$ cat src/rtl/oled_spi_tx.sv
// Byte-wide SPI transmitter for the PmodOLEDrgb pins (cs, sclk, sdin, dc), MSB first.
// Define OLED_SPI_BURST_EN to let back-to-back bytes share one cs frame.
module oled_spi_tx #(
    parameter int CLK_DIV  = 4,
    parameter int CS_SETUP = 2,
    parameter int CS_HOLD  = 2
) (
    input  logic       clk,
    input  logic       rst_n,
    input  logic [7:0] tx_data,
    input  logic       tx_dc,
    input  logic       tx_valid,
    output logic       tx_ready,
    output logic       busy,
    output logic       cs,
    output logic       sclk,
    output logic       sdin,
    output logic       dc
);
    localparam int CMAX = (CLK_DIV > CS_SETUP)
                        ? ((CLK_DIV > CS_HOLD) ? CLK_DIV : CS_HOLD)
                        : ((CS_SETUP > CS_HOLD) ? CS_SETUP : CS_HOLD);
    localparam int CW = (CMAX > 1) ? $clog2(CMAX) : 1;
    localparam logic [CW-1:0] DIV_LAST   = CW'(CLK_DIV - 1);
    localparam logic [CW-1:0] SETUP_LAST = CW'(CS_SETUP - 1);
    localparam logic [CW-1:0] HOLD_LAST  = CW'(CS_HOLD - 1);

    typedef enum logic [1:0] {IDLE, SETUP, SHIFT, HOLD} state_t;

    state_t        state, state_d;
    logic [CW-1:0] cnt, cnt_d;
    logic [2:0]    bitn, bitn_d;
    logic [7:0]    shreg, shreg_d;
    logic          cs_d, sclk_d, sdin_d, dc_d;
    logic          last_shift;

    // last cycle of bit 0 high phase: the next edge would be a falling edge
    assign last_shift = (state == SHIFT) && sclk && (cnt == DIV_LAST) && (bitn == 3'd0);

`ifdef OLED_SPI_BURST_EN
    assign tx_ready = (state == IDLE) || last_shift;
`else
    assign tx_ready = (state == IDLE);
`endif
    assign busy = (state != IDLE);

    always_ff @(posedge clk or negedge rst_n) begin
        if (!rst_n) begin
            state <= IDLE;
            cnt   <= '0;
            bitn  <= 3'd7;
            shreg <= 8'h00;
            cs    <= 1'b1;
            sclk  <= 1'b1;
            sdin  <= 1'b0;
            dc    <= 1'b0;
        end else begin
            state <= state_d;
            cnt   <= cnt_d;
            bitn  <= bitn_d;
            shreg <= shreg_d;
            cs    <= cs_d;
            sclk  <= sclk_d;
            sdin  <= sdin_d;
            dc    <= dc_d;
        end
    end

    always_comb begin
        state_d = state;
        cnt_d   = cnt;
        bitn_d  = bitn;
        shreg_d = shreg;
        cs_d    = cs;
        sclk_d  = sclk;
        sdin_d  = sdin;
        dc_d    = dc;
        case (state)
            IDLE: begin
                if (tx_valid) begin
                    shreg_d = tx_data;
                    dc_d    = tx_dc;
                    sdin_d  = tx_data[7];
                    cs_d    = 1'b0;
                    cnt_d   = '0;
                    state_d = SETUP;
                end
            end
            SETUP: begin
                if (cnt == SETUP_LAST) begin
                    sclk_d  = 1'b0;
                    cnt_d   = '0;
                    bitn_d  = 3'd7;
                    state_d = SHIFT;
                end else begin
                    cnt_d = cnt + 1'b1;
                end
            end
            SHIFT: begin
                if (cnt != DIV_LAST) begin
                    cnt_d = cnt + 1'b1;
                end else begin
                    cnt_d  = '0;
                    sclk_d = ~sclk;
                    // end of a high phase: next bit goes out on the falling edge
                    if (sclk) begin
                        if (bitn != 3'd0) begin
                            bitn_d = bitn - 3'd1;
                            sdin_d = shreg[bitn - 3'd1];
                        end else begin
`ifdef OLED_SPI_BURST_EN
                            if (tx_valid) begin
                                shreg_d = tx_data;
                                dc_d    = tx_dc;
                                sdin_d  = tx_data[7];
                                bitn_d  = 3'd7;
                            end else begin
                                sclk_d  = 1'b1;
                                state_d = HOLD;
                            end
`else
                            sclk_d  = 1'b1;
                            state_d = HOLD;
`endif
                        end
                    end
                end
            end
            HOLD: begin
                if (cnt == HOLD_LAST) begin
                    cs_d    = 1'b1;
                    state_d = IDLE;
                end else begin
                    cnt_d = cnt + 1'b1;
                end
            end
            default: state_d = IDLE;
        endcase
    end
endmodule
$ cat config.mk
export PLATFORM = ihp-sg13g2
export DESIGN_NAME = oled_spi_tx
export DESIGN_NICKNAME = d
export VERILOG_FILES = /design/src/rtl/oled_spi_tx.sv
export SDC_FILE = /design/constraint.sdc
export NUM_CORES = 1
export LEC_CHECK = 0
export ABC_AREA = 1
export BUFFER_PORTS_ARGS = -buffer_cell sg13g2_buf_2
export CAP_MARGIN = 20
export CORE_AREA = 18 18 81 84
export CTS_BUF_LIST = sg13g2_buf_16
export CTS_CLUSTER_DIAMETER = 50
export DETAILED_ROUTE_END_ITERATION = 8
export DIE_AREA = 0 0 99 102
export PLACE_DENSITY = 0.66
export SLEW_MARGIN = 10
export SYNTH_ARGS = -nofsm -noshare
export SYNTH_HDL_FRONTEND = slang
export SYNTH_SLANG_ARGS = --single-unit
$ cat constraint.sdc
create_clock -name clk -period 0.94 [get_ports clk]
set_clock_uncertainty 0.1 [all_clocks]
set_input_delay 0.188 -clock clk [delete_from_list [all_inputs] [get_ports clk]]
set_output_delay 0.188 -clock clk [all_outputs]
set_load 0.02 [all_outputs]
$ cat ihp-sg13g2_excerpts/config.mk
# Excerpt of ihp-sg13g2/config.mk
# The design's config.mk overrides what is set with ?=.
export DONT_USE_CELLS += \
sg13g2_lgcp_1 \
sg13g2_sighold \
sg13g2_slgcp_1 \
sg13g2_dfrbp_2
export IO_PLACER_V ?= Metal2
export IO_PLACER_H ?= Metal3
export CORE_MARGIN ?= 17.5
export PLACE_DENSITY ?= 0.65
export MIN_ROUTING_LAYER    ?= Metal2
export MAX_ROUTING_LAYER    ?= Metal5
$ cat ihp-sg13g2_excerpts/tech.lef
# Excerpt of ihp-sg13g2/lef/sg13g2_tech.lef
LAYER Metal2
  TYPE ROUTING ;
  DIRECTION VERTICAL ;
  PITCH 0.48 ;
  WIDTH 0.20 ;
END Metal2
LAYER Metal3
  TYPE ROUTING ;
  DIRECTION HORIZONTAL ;
  PITCH 0.42 ;
  WIDTH 0.20 ;
END Metal3
LAYER Metal4
  TYPE ROUTING ;
  DIRECTION VERTICAL ;
  PITCH 0.48 ;
  WIDTH 0.20 ;
END Metal4
LAYER Metal5
  TYPE ROUTING ;
  DIRECTION HORIZONTAL ;
  PITCH 0.42 ;
  WIDTH 0.20 ;
END Metal5
# Excerpt of ihp-sg13g2/lef/sg13g2_stdcell.lef
SITE CoreSite
  CLASS CORE ;
  SIZE 0.48 BY 3.78 ;
END CoreSite
$ cat ihp-sg13g2_excerpts/setRC.tcl
# Excerpt of ihp-sg13g2/setRC.tcl
# Resistance in kohm and capacitance in pF, per um of wire. Final timing uses extracted values instead.
set_layer_rc -layer Metal2 -resistance 2.53519E-03 -capacitance 1.69121E-04
set_layer_rc -layer Metal3 -resistance 1.54329E-03 -capacitance 1.82832E-04
set_layer_rc -layer Metal4 -resistance 6.31424E-04 -capacitance 1.66454E-04
set_layer_rc -layer Metal5 -resistance 6.84051E-04 -capacitance 8.57431E-05
set_wire_rc -signal -resistance 2.07259E-03 -capacitance 1.73072E-04
set_wire_rc -clock -resistance 2.48603E-03 -capacitance 1.44812E-04
$ cat ihp-sg13g2_excerpts/cells.lib
/* An excerpt, not the whole library; the values are those that the flow read. Cells: for some kinds
   of gate, the type with the most total area after synthesis. It also covers part of the worst
   setup path after layout. Some of that path's arcs have their delay table, in full. The other
   tables are samples, cut to their first index points. Everything else is left out. */
/* ihp-sg13g2/lib/sg13g2_stdcell_typ_1p20V_25C.lib */
library (sg13g2_stdcell_typ_1p20V_25C) {
  delay_model : table_lookup;
  capacitive_load_unit (1,pf);
  leakage_power_unit : "1pW";
  time_unit : "1ns";
  voltage_unit : "1V";
  input_threshold_pct_fall : 50;
  input_threshold_pct_rise : 50;
  nom_temperature : 25;
  nom_voltage : 1.2;
  output_threshold_pct_fall : 50;
  output_threshold_pct_rise : 50;
  slew_lower_threshold_pct_fall : 20;
  slew_lower_threshold_pct_rise : 20;
  slew_upper_threshold_pct_fall : 80;
  slew_upper_threshold_pct_rise : 80;
  operating_conditions (sg13g2_stdcell_typ_1p20V_25C) {
    process : 1;
    temperature : 25;
    voltage : 1.2;
  }
  lu_table_template (TIMING_DELAY_7x7ds1) {
    variable_1 : input_net_transition;
    variable_2 : total_output_net_capacitance;
  }
  power_lut_template (passive_POWER_7x1ds1) {
    variable_1 : input_transition_time;
  }
  cell (sg13g2_dfrbpq_1) {
    area : 48.9888;
    cell_leakage_power : 510.516;
    pin (Q) {
      direction : "output";
      function : "IQ";
      max_capacitance : 0.3;
    }
    pin (CLK) {
      direction : "input";
      capacitance : 0.00276968;
      internal_power () {
        rise_power (passive_POWER_7x1ds1) {
          index_1 ("0.0186, 0.0966");
          values ( \
            "0.0110468, 0.0106605" \
          );
        }
      }
    }
    pin (D) {
      direction : "input";
      capacitance : 0.00141962;
    }
    pin (RESET_B) {
      direction : "input";
      capacitance : 0.00508666;
    }
    ff (IQ,IQN) {
      clear : "RESET_B'";
      clocked_on : "CLK";
      next_state : "D";
    }
  }
  cell (sg13g2_dfrbpq_2) {
    area : 50.8032;
    pin (Q) {
      direction : "output";
      function : "IQ";
      max_capacitance : 0.6;
      timing () {
        related_pin : "CLK";
        timing_sense : non_unate;
        timing_type : rising_edge;
        cell_rise (TIMING_DELAY_7x7ds1) {
          index_1 ("0.0186, 0.0966, 0.174, 0.3294, 0.6408, 1.263, 2.5074");
          index_2 ("0.001, 0.0468, 0.078, 0.1296, 0.216, 0.36, 0.6");
          values ( \
            "0.167479, 0.239245, 0.282804, 0.354412, 0.474129, 0.673521, 1.006", \
            "0.205028, 0.276785, 0.320311, 0.392013, 0.511729, 0.711206, 1.04357", \
            "0.230715, 0.302456, 0.345941, 0.417511, 0.537241, 0.736556, 1.0695", \
            "0.269105, 0.340814, 0.384362, 0.455974, 0.575667, 0.774967, 1.10725", \
            "0.3243, 0.396061, 0.439583, 0.511148, 0.630938, 0.830225, 1.16242", \
            "0.400433, 0.47233, 0.515871, 0.587529, 0.707205, 0.906748, 1.23883", \
            "0.502744, 0.575123, 0.618683, 0.690349, 0.810033, 1.00941, 1.34157" \
          );
        }
      }
    }
    pin (CLK) {
      direction : "input";
      capacitance : 0.00277906;
    }
    pin (D) {
      direction : "input";
      capacitance : 0.00142328;
    }
    pin (RESET_B) {
      direction : "input";
      capacitance : 0.00513072;
    }
    ff (IQ,IQN) {
      clear : "RESET_B'";
      clocked_on : "CLK";
      next_state : "D";
    }
  }
  cell (sg13g2_inv_4) {
    area : 10.8864;
    pin (Y) {
      direction : "output";
      function : "!(A)";
      max_capacitance : 1.2;
      timing () {
        related_pin : "A";
        timing_sense : negative_unate;
        timing_type : combinational;
        cell_fall (TIMING_DELAY_7x7ds1) {
          index_1 ("0.0186, 0.0966, 0.174, 0.3294, 0.6408, 1.263, 2.5074");
          index_2 ("0.001, 0.0936, 0.156, 0.2592, 0.432, 0.72, 1.2");
          values ( \
            "0.0162646, 0.0721143, 0.106943, 0.164463, 0.260761, 0.421334, 0.688736", \
            "0.0319803, 0.117677, 0.155566, 0.214491, 0.310953, 0.471342, 0.73874", \
            "0.0399339, 0.151627, 0.196367, 0.260684, 0.359729, 0.520436, 0.787565", \
            "0.0498548, 0.202455, 0.260076, 0.338028, 0.4494, 0.616963, 0.884761", \
            "0.0632911, 0.277363, 0.355427, 0.458509, 0.59727, 0.791468, 1.07765", \
            "0.0809626, 0.381209, 0.492814, 0.63427, 0.822692, 1.06998, 1.41155", \
            "0.10351, 0.516585, 0.67809, 0.883321, 1.14304, 1.48649, 1.93155" \
          );
        }
      }
    }
    pin (A) {
      direction : "input";
      capacitance : 0.0112211;
    }
  }
  cell (sg13g2_mux2_1) {
    area : 18.144;
    cell_leakage_power : 246.339;
    pin (X) {
      direction : "output";
      function : "(!S*A0)+(S*A1)";
      max_capacitance : 0.3;
    }
    pin (A0) {
      direction : "input";
      capacitance : 0.00278055;
    }
    pin (A1) {
      direction : "input";
      capacitance : 0.00288461;
    }
    pin (S) {
      direction : "input";
      capacitance : 0.00505031;
    }
  }
  cell (sg13g2_nand2_1) {
    area : 7.2576;
    cell_leakage_power : 81.2456;
    pin (Y) {
      direction : "output";
      function : "!(A*B)";
      max_capacitance : 0.3;
    }
    pin (A) {
      direction : "input";
      capacitance : 0.00288593;
    }
    pin (B) {
      direction : "input";
      capacitance : 0.00297812;
    }
  }
  cell (sg13g2_o21ai_1) {
    area : 9.072;
    cell_leakage_power : 126.64;
    pin (Y) {
      direction : "output";
      function : "!((A1+A2)*B1)";
      max_capacitance : 0.3;
      timing () {
        related_pin : "A1";
        timing_sense : negative_unate;
        timing_type : combinational;
        cell_rise (TIMING_DELAY_7x7ds1) {
          index_1 ("0.0186, 0.0966, 0.174, 0.3294, 0.6408, 1.263, 2.5074");
          index_2 ("0.001, 0.0234, 0.039, 0.0648, 0.108, 0.18, 0.3");
          values ( \
            "0.0668415, 0.223627, 0.330984, 0.508018, 0.804765, 1.29807, 2.12143", \
            "0.0953483, 0.256032, 0.363672, 0.540956, 0.837477, 1.33134, 2.15476", \
            "0.113884, 0.283765, 0.391799, 0.569293, 0.86581, 1.36012, 2.18272", \
            "0.14018, 0.334521, 0.447091, 0.626565, 0.923634, 1.41808, 2.24234", \
            "0.177062, 0.419033, 0.545726, 0.737104, 1.04045, 1.5361, 2.35958", \
            "0.230108, 0.545586, 0.69841, 0.92049, 1.25197, 1.76604, 2.59242", \
            "0.311662, 0.729801, 0.929623, 1.20332, 1.59581, 2.17108, 3.04503" \
          );
        }
      }
    }
    pin (A1) {
      direction : "input";
      capacitance : 0.00337155;
    }
    pin (A2) {
      direction : "input";
      capacitance : 0.0033406;
    }
    pin (B1) {
      direction : "input";
      capacitance : 0.00320963;
    }
  }
}
# Word-level counts from Yosys, hierarchy flattened
# Cells that the tools add are included.
# Widths: inputs -> output; s select.
[op_classes]
n_addsub = 2
magnitude_cmp = 1
n_eq_ne = 13
muxes = 32
n_bitwise = 1
reduce_logical = 13
[op_table]
columns = ["op", "count"]
rows = [
  ["$mux 2", 10],
  ["$ne 2x2->1 const B", 8],
  ["$pmux 2 s4", 2],
  ["$mux 3", 4],
  ["$mux 1", 11],
  ["$reduce_and 5->1", 2],
  ["$reduce_bool 2->1", 4],
  ["$pmux 1 s2", 3],
  ["$pmux 3 s2", 1],
  ["$reduce_and 3->1", 2],
  ["$reduce_and 6->1", 1],
  ["$eq 2x1->1 const B", 2],
  ["$eq 2x2->1 const B", 2],
  ["$lt 3x4->1 const B", 1],
  ["$reduce_and 2->1", 2],
  ["$bmux 1 s3", 1],
  ["$reduce_bool 3->1", 1],
  ["$sub 3x1->3 const B", 1],
  ["$add 2x1->2 const B", 1],
  ["$logic_not 2->1", 1],
  ["$ne 2x1->1 const B", 1],
  ["$not 1->1", 1],
]
[word_totals]
register_bits = 19
inputBits = 12
output_inout_bits = 6
elab_cells = 70

# Depth between registers and ports, before layout
[logic_depth]
ltp_word = 7
mapped_depth = 8

# Worst setup path before layout
# Ideal clock, no wire load.
[synth_timing]
path_kind = "register to register"
start = "reg state[0]"
end = "reg bitn[1]"
setup_ns = 0.128
arrival_time_ns = 0.812
t_required_ns = 0.712
setup_slack_ns = -0.100
stages_incl_launch_ff = 7
cell_sequence = "dfrbpq_1 -> nor2_2 -> inv_1 -> nand2_1 -> nor2_2 -> nand2_2 -> o21ai_1"
[synth_between]
elab_chain_len = 3
word_cells_on_any_way = 9
classes_between = "eq/ne (6); mux (1); reduce/logical (2)"
[synth_lines]
columns = ["element", "line", "rtl"]
rows = [
  ["start, declared", "30", "state_t state, state_d;"],
  ["start signal, assigned", "58", "state <= state_d;"],
  ["$eq 2x2->1 or $eq 2x1->1 (tied branches)", "78", "case (state)"],
  ["$ne 2x1->1 (no line) (tied with other cells)", "--", ""],
  ["$reduce_and 5->1 (no line)", "--", ""],
  ["end signal, assigned", "60", "bitn <= bitn_d;"],
  ["end, declared", "32", "logic [2:0] bitn, bitn_d;"],
]
# Parallel ways exist; a longest one is shown, timed or not.
# A chain may end at the register's enable or synchronous reset.

# Worst setup path after layout
[layout_timing]
start = "reg state[0]"
end = "reg bitn[2]"
# The elaborated chain is that of the path after synthesis.

# The excerpt's cells in the synthesized netlist
[synth_cells_by_type]
columns = ["cell", "count", "total_area_um2"]
rows = [
  ["dfrbpq_1", 19, 930.8],
  ["nand2_1", 25, 181.4],
  ["mux2_1", 7, 127.0],
  ["o21ai_1", 12, 108.9],
  ["inv_4", 1, 10.9],
  ["types not in the excerpt (13)", 43, 372.0],
  ["all cells", 107, 1730.9],
]

# Worst setup path after layout, arc by arc
# Loads are pin plus wire capacitance. Wire resistance can move a delay away from a plain table lookup.
[layout_path_start]
path_kind = "register to register"
launch_clk_at_ns = 0.1307
[layout_arcs]
columns = ["cell", "pins", "edges", "input_wire_delay_ns", "input_slew_ns", "load_pF", "cell_delay_ns"]
rows = [
  ["dfrbpq_2", "CLK->Q", "rise->rise", 0.0000, 0.0211, 0.0203, 0.1987],
  ["nand2b_2", "A_N->Y", "rise->rise", 0.0002, 0.0533, 0.0223, 0.1173],
  ["inv_4", "A->Y", "rise->fall", 0.0002, 0.0610, 0.0130, 0.0341],
  ["nand2_2", "A->Y", "fall->rise", 0.0001, 0.0226, 0.0039, 0.0257],
  ["o21ai_1", "B1->Y", "rise->fall", 0.0000, 0.0298, 0.0099, 0.0723],
  ["nor2_2", "B->Y", "fall->rise", 0.0001, 0.0755, 0.0094, 0.0752],
  ["nand2_2", "A->Y", "rise->fall", 0.0001, 0.0633, 0.0272, 0.1039],
  ["o21ai_1", "A1->Y", "fall->rise", 0.0005, 0.0959, 0.0018, 0.1010],
]
[layout_path_end]
arrival_time_ns = 0.8601
t_required_ns = 0.8434
setup_slack_ns = -0.0167

==> reports/results.txt <==
Status -> finished, violations left
Failing checks -> negative setup slack
FMAX -> 1050 MHz
Setup crit start -> state[0]
Most numerous cell in the Yosys netlist -> nand2_1
Die area -> 10100 um2
Ranking of synthesized cells by area -> dfrbpq_1, nand2_1, mux2_1, o21ai_1, a21oi_1
Largest net degree at the start of global routing -> 9
P_leak -> 118 nW
Clock latency on the worst-skew pair -> 0.13 ns
Total track usage -> 4.42%
Reg2Reg Depth -> 7
Max Slew Vio Count -> 0
Hold/Removal Path Class -> primary input to flip-flop
Synth area leader -> dfrbpq_1
Tcrit/Tclk final -> 102%
Register area share after synthesis -> 53.8%
Post-DP HPWL -> 2340 um
CP max FO -> 7
CP Capture Type -> flip-flop
FF+latch count, synth -> 19
Htree depth -> 2
Clk slew on worst S/H paths -> 0.02 ns
Critical path class -> flip-flop to flip-flop
Share of the synthesized area in the top cell type -> 53.8%
Final hold vios -> 0
Drt total wl -> 3090 um
Die width -> 99 um
Site Rows -> 17
Initial antenna violation count -> 0
Setup-failing EPs final -> 5
Tapcells -> 0
WL Metal4 -> 23 um
Post-Syn Instances -> 107
Design area -> 2410 um2
Post-route DRC -> 0
Clk sink count -> 19
Initial Utilization -> 43.2%
Worst-margin pin slew -> 0.151 ns
Final Critical Period -> 0.957 ns
Core area -> 4010 um2
Capturing point of the worst reg2reg path -> bitn[2]
Syn avg cell area -> 16.2 um2
Total gr overflow -> 0
Total power -> 0.00420 W
Routed len/inst -> 19.6 um
Arrival @ worst endpoint -> 0.86 ns
Max-slew headroom -> 94.0%
Fill count -> 221
Power Density -> 1740 nW/um2
Initial detailed-routing violation count -> 68
Root Driver -> buf_16
Unique masters post-synth -> 18
Number of global-route vias before repair -> 858
RSZ-0062 raised after global routing -> yes
Area of placed instances -> 2040 um2
Synth cell count leaders -> nand2_1, dfrbpq_1, o21ai_1
Dpl ws -> -0.0234 ns
Crit path capture -> bitn[2]
Syn Nets -> 119
Crit start category -> flip-flop
Ports -> 18
Drt first pass iters -> 4
Post-route ant nets -> 0
PnR worst setup slack -> -0.0167 ns
Flop-to-flop setup slack -> -0.02 ns
Yosys Warn Count -> 1
Final Wtd Congestion -> 0.476
Number of vias per cell -> 5.33
WL Metal2 -> 1860 um
Via total after detailed routing -> 842
First-pass GRT wire length -> 4920 um
Area Overhead vs Synth -> 39.2%
# diodes -> 0
Layout Nets -> 169
Top FF cell, synth -> dfrbpq_1
Cell Area, Synth -> 1730 um2
Max Root-Sink Buffers -> 2
Clock tree from TritonCTS -> built
Max-cap violations -> 0
Worst EP required -> 0.84 ns
TritonCTS buffer count -> 5
Die Span Y -> 102 um
R2R Path Start -> state[0]
Share of cells above drive strength 1 -> 32.3%
Port Buffers -> 17
Max-fanout violation count -> 0
Max rail drop VDD -> 10.2 mV
Routed wl Metal3 -> 1210 um
-- critical path, cell delays in order, from the launching register on --
cell and delay [ns]:
dfrbpq_2 0.20, nand2b_2 0.12, inv_4 0.03, nand2_2 0.03, o21ai_1 0.07, nor2_2 0.08, nand2_2 0.10, o21ai_1 0.10
-- power by group --
group | total [W] | internal [W] | switching [W]
clock network | 0.00105 | 0.000783 | 0.000271
registers | 0.00178 | 0.00164 | 0.000148
logic | 0.00136 | 0.000642 | 0.000722
-- repair_timing --
| item | 4_1_cts | 5_1_grt |
|---|---|---|
| setup buffers | 3 | 6 |
| endpoints found under the hold margin | 0 | 0 |
| hold buffers | 0 | 0 |
| setup endpoints to repair | 6 | 10 |
| pin swaps | 6 | 12 |
| resized for setup | 2 | 12 |
-- layout make-up --
cell class / count / area (um2) / area share (%)
sequential: 19 / 940 / 39.0
timing repair buffer: 44 / 394 / 16.3
multi-input combinational: 77 / 771 / 32.0
clock inverter: 3 / 16.3 / 0.678
inverter: 10 / 61.7 / 2.56
clock buffer: 5 / 227 / 9.41
-- sequential cells by signal, summed over array words and instances (netlist names) --
name and count:
state 2, bitn 3, sdin 1, dc 1, cnt 2, cs 1, sclk 1, shreg 8
-- layer usage --
layer	GRT usage (%)	vias to the layer above	share of wire, %
Metal1	-	468	-
Metal2	11.8	368	60
Metal3	6.47	6	39
Metal4	0	0	0.74
Metal5	0	-	0
-- worst min path at each step --
stage	from	endpoint	slack [ns]	cells after the start
after global routing	tx_data[6]	shreg[6]	0.14	3
after floorplan	shreg[6]	shreg[6]	0.17	2
after global placement	sdin	sdin	0.18	2
after detailed placement	shreg[6]	shreg[6]	0.19	2
after CTS	tx_data[3]	shreg[3]	0.13	3
final	tx_data[6]	shreg[6]	0.14	3
-- layout by cell type, fill, tap and decap left out, types with 6 or more instances in the layout --
cell      count
nor2_1        6
nand2_2      10
inv_1        11
buf_2        19
a21oi_1       6
nand2_1      18
dfrbpq_1     14
mux2_1        7
buf_1        22
o21ai_1      12
-- per-stage QoR --
step | util, % | std cells | hold WS [ns] | setup TNS, ns
2_1_floorplan | - | 107 | 0.169 | 0
3_3_place_gp | 50.9 | 141 | 0.184 | -0.0374
3_5_place_dp | 50.9 | 141 | 0.186 | -0.103
4_1_cts | 57.6 | 152 | 0.129 | -0.0881
5_1_grt | 60.1 | 158 | 0.137 | -0.566
6_report | 60.1 | 158 | 0.137 | -0.0477
-- logic make-up after synthesis --
kind of cell	share of synthesized area [%]
buf+inv	4.30
flops	53.8
compound gates	9.96
xor+xnor	0.839
mux	7.34
simple gates	23.8
No activity file was read; power rests on OpenSTA's default activity.
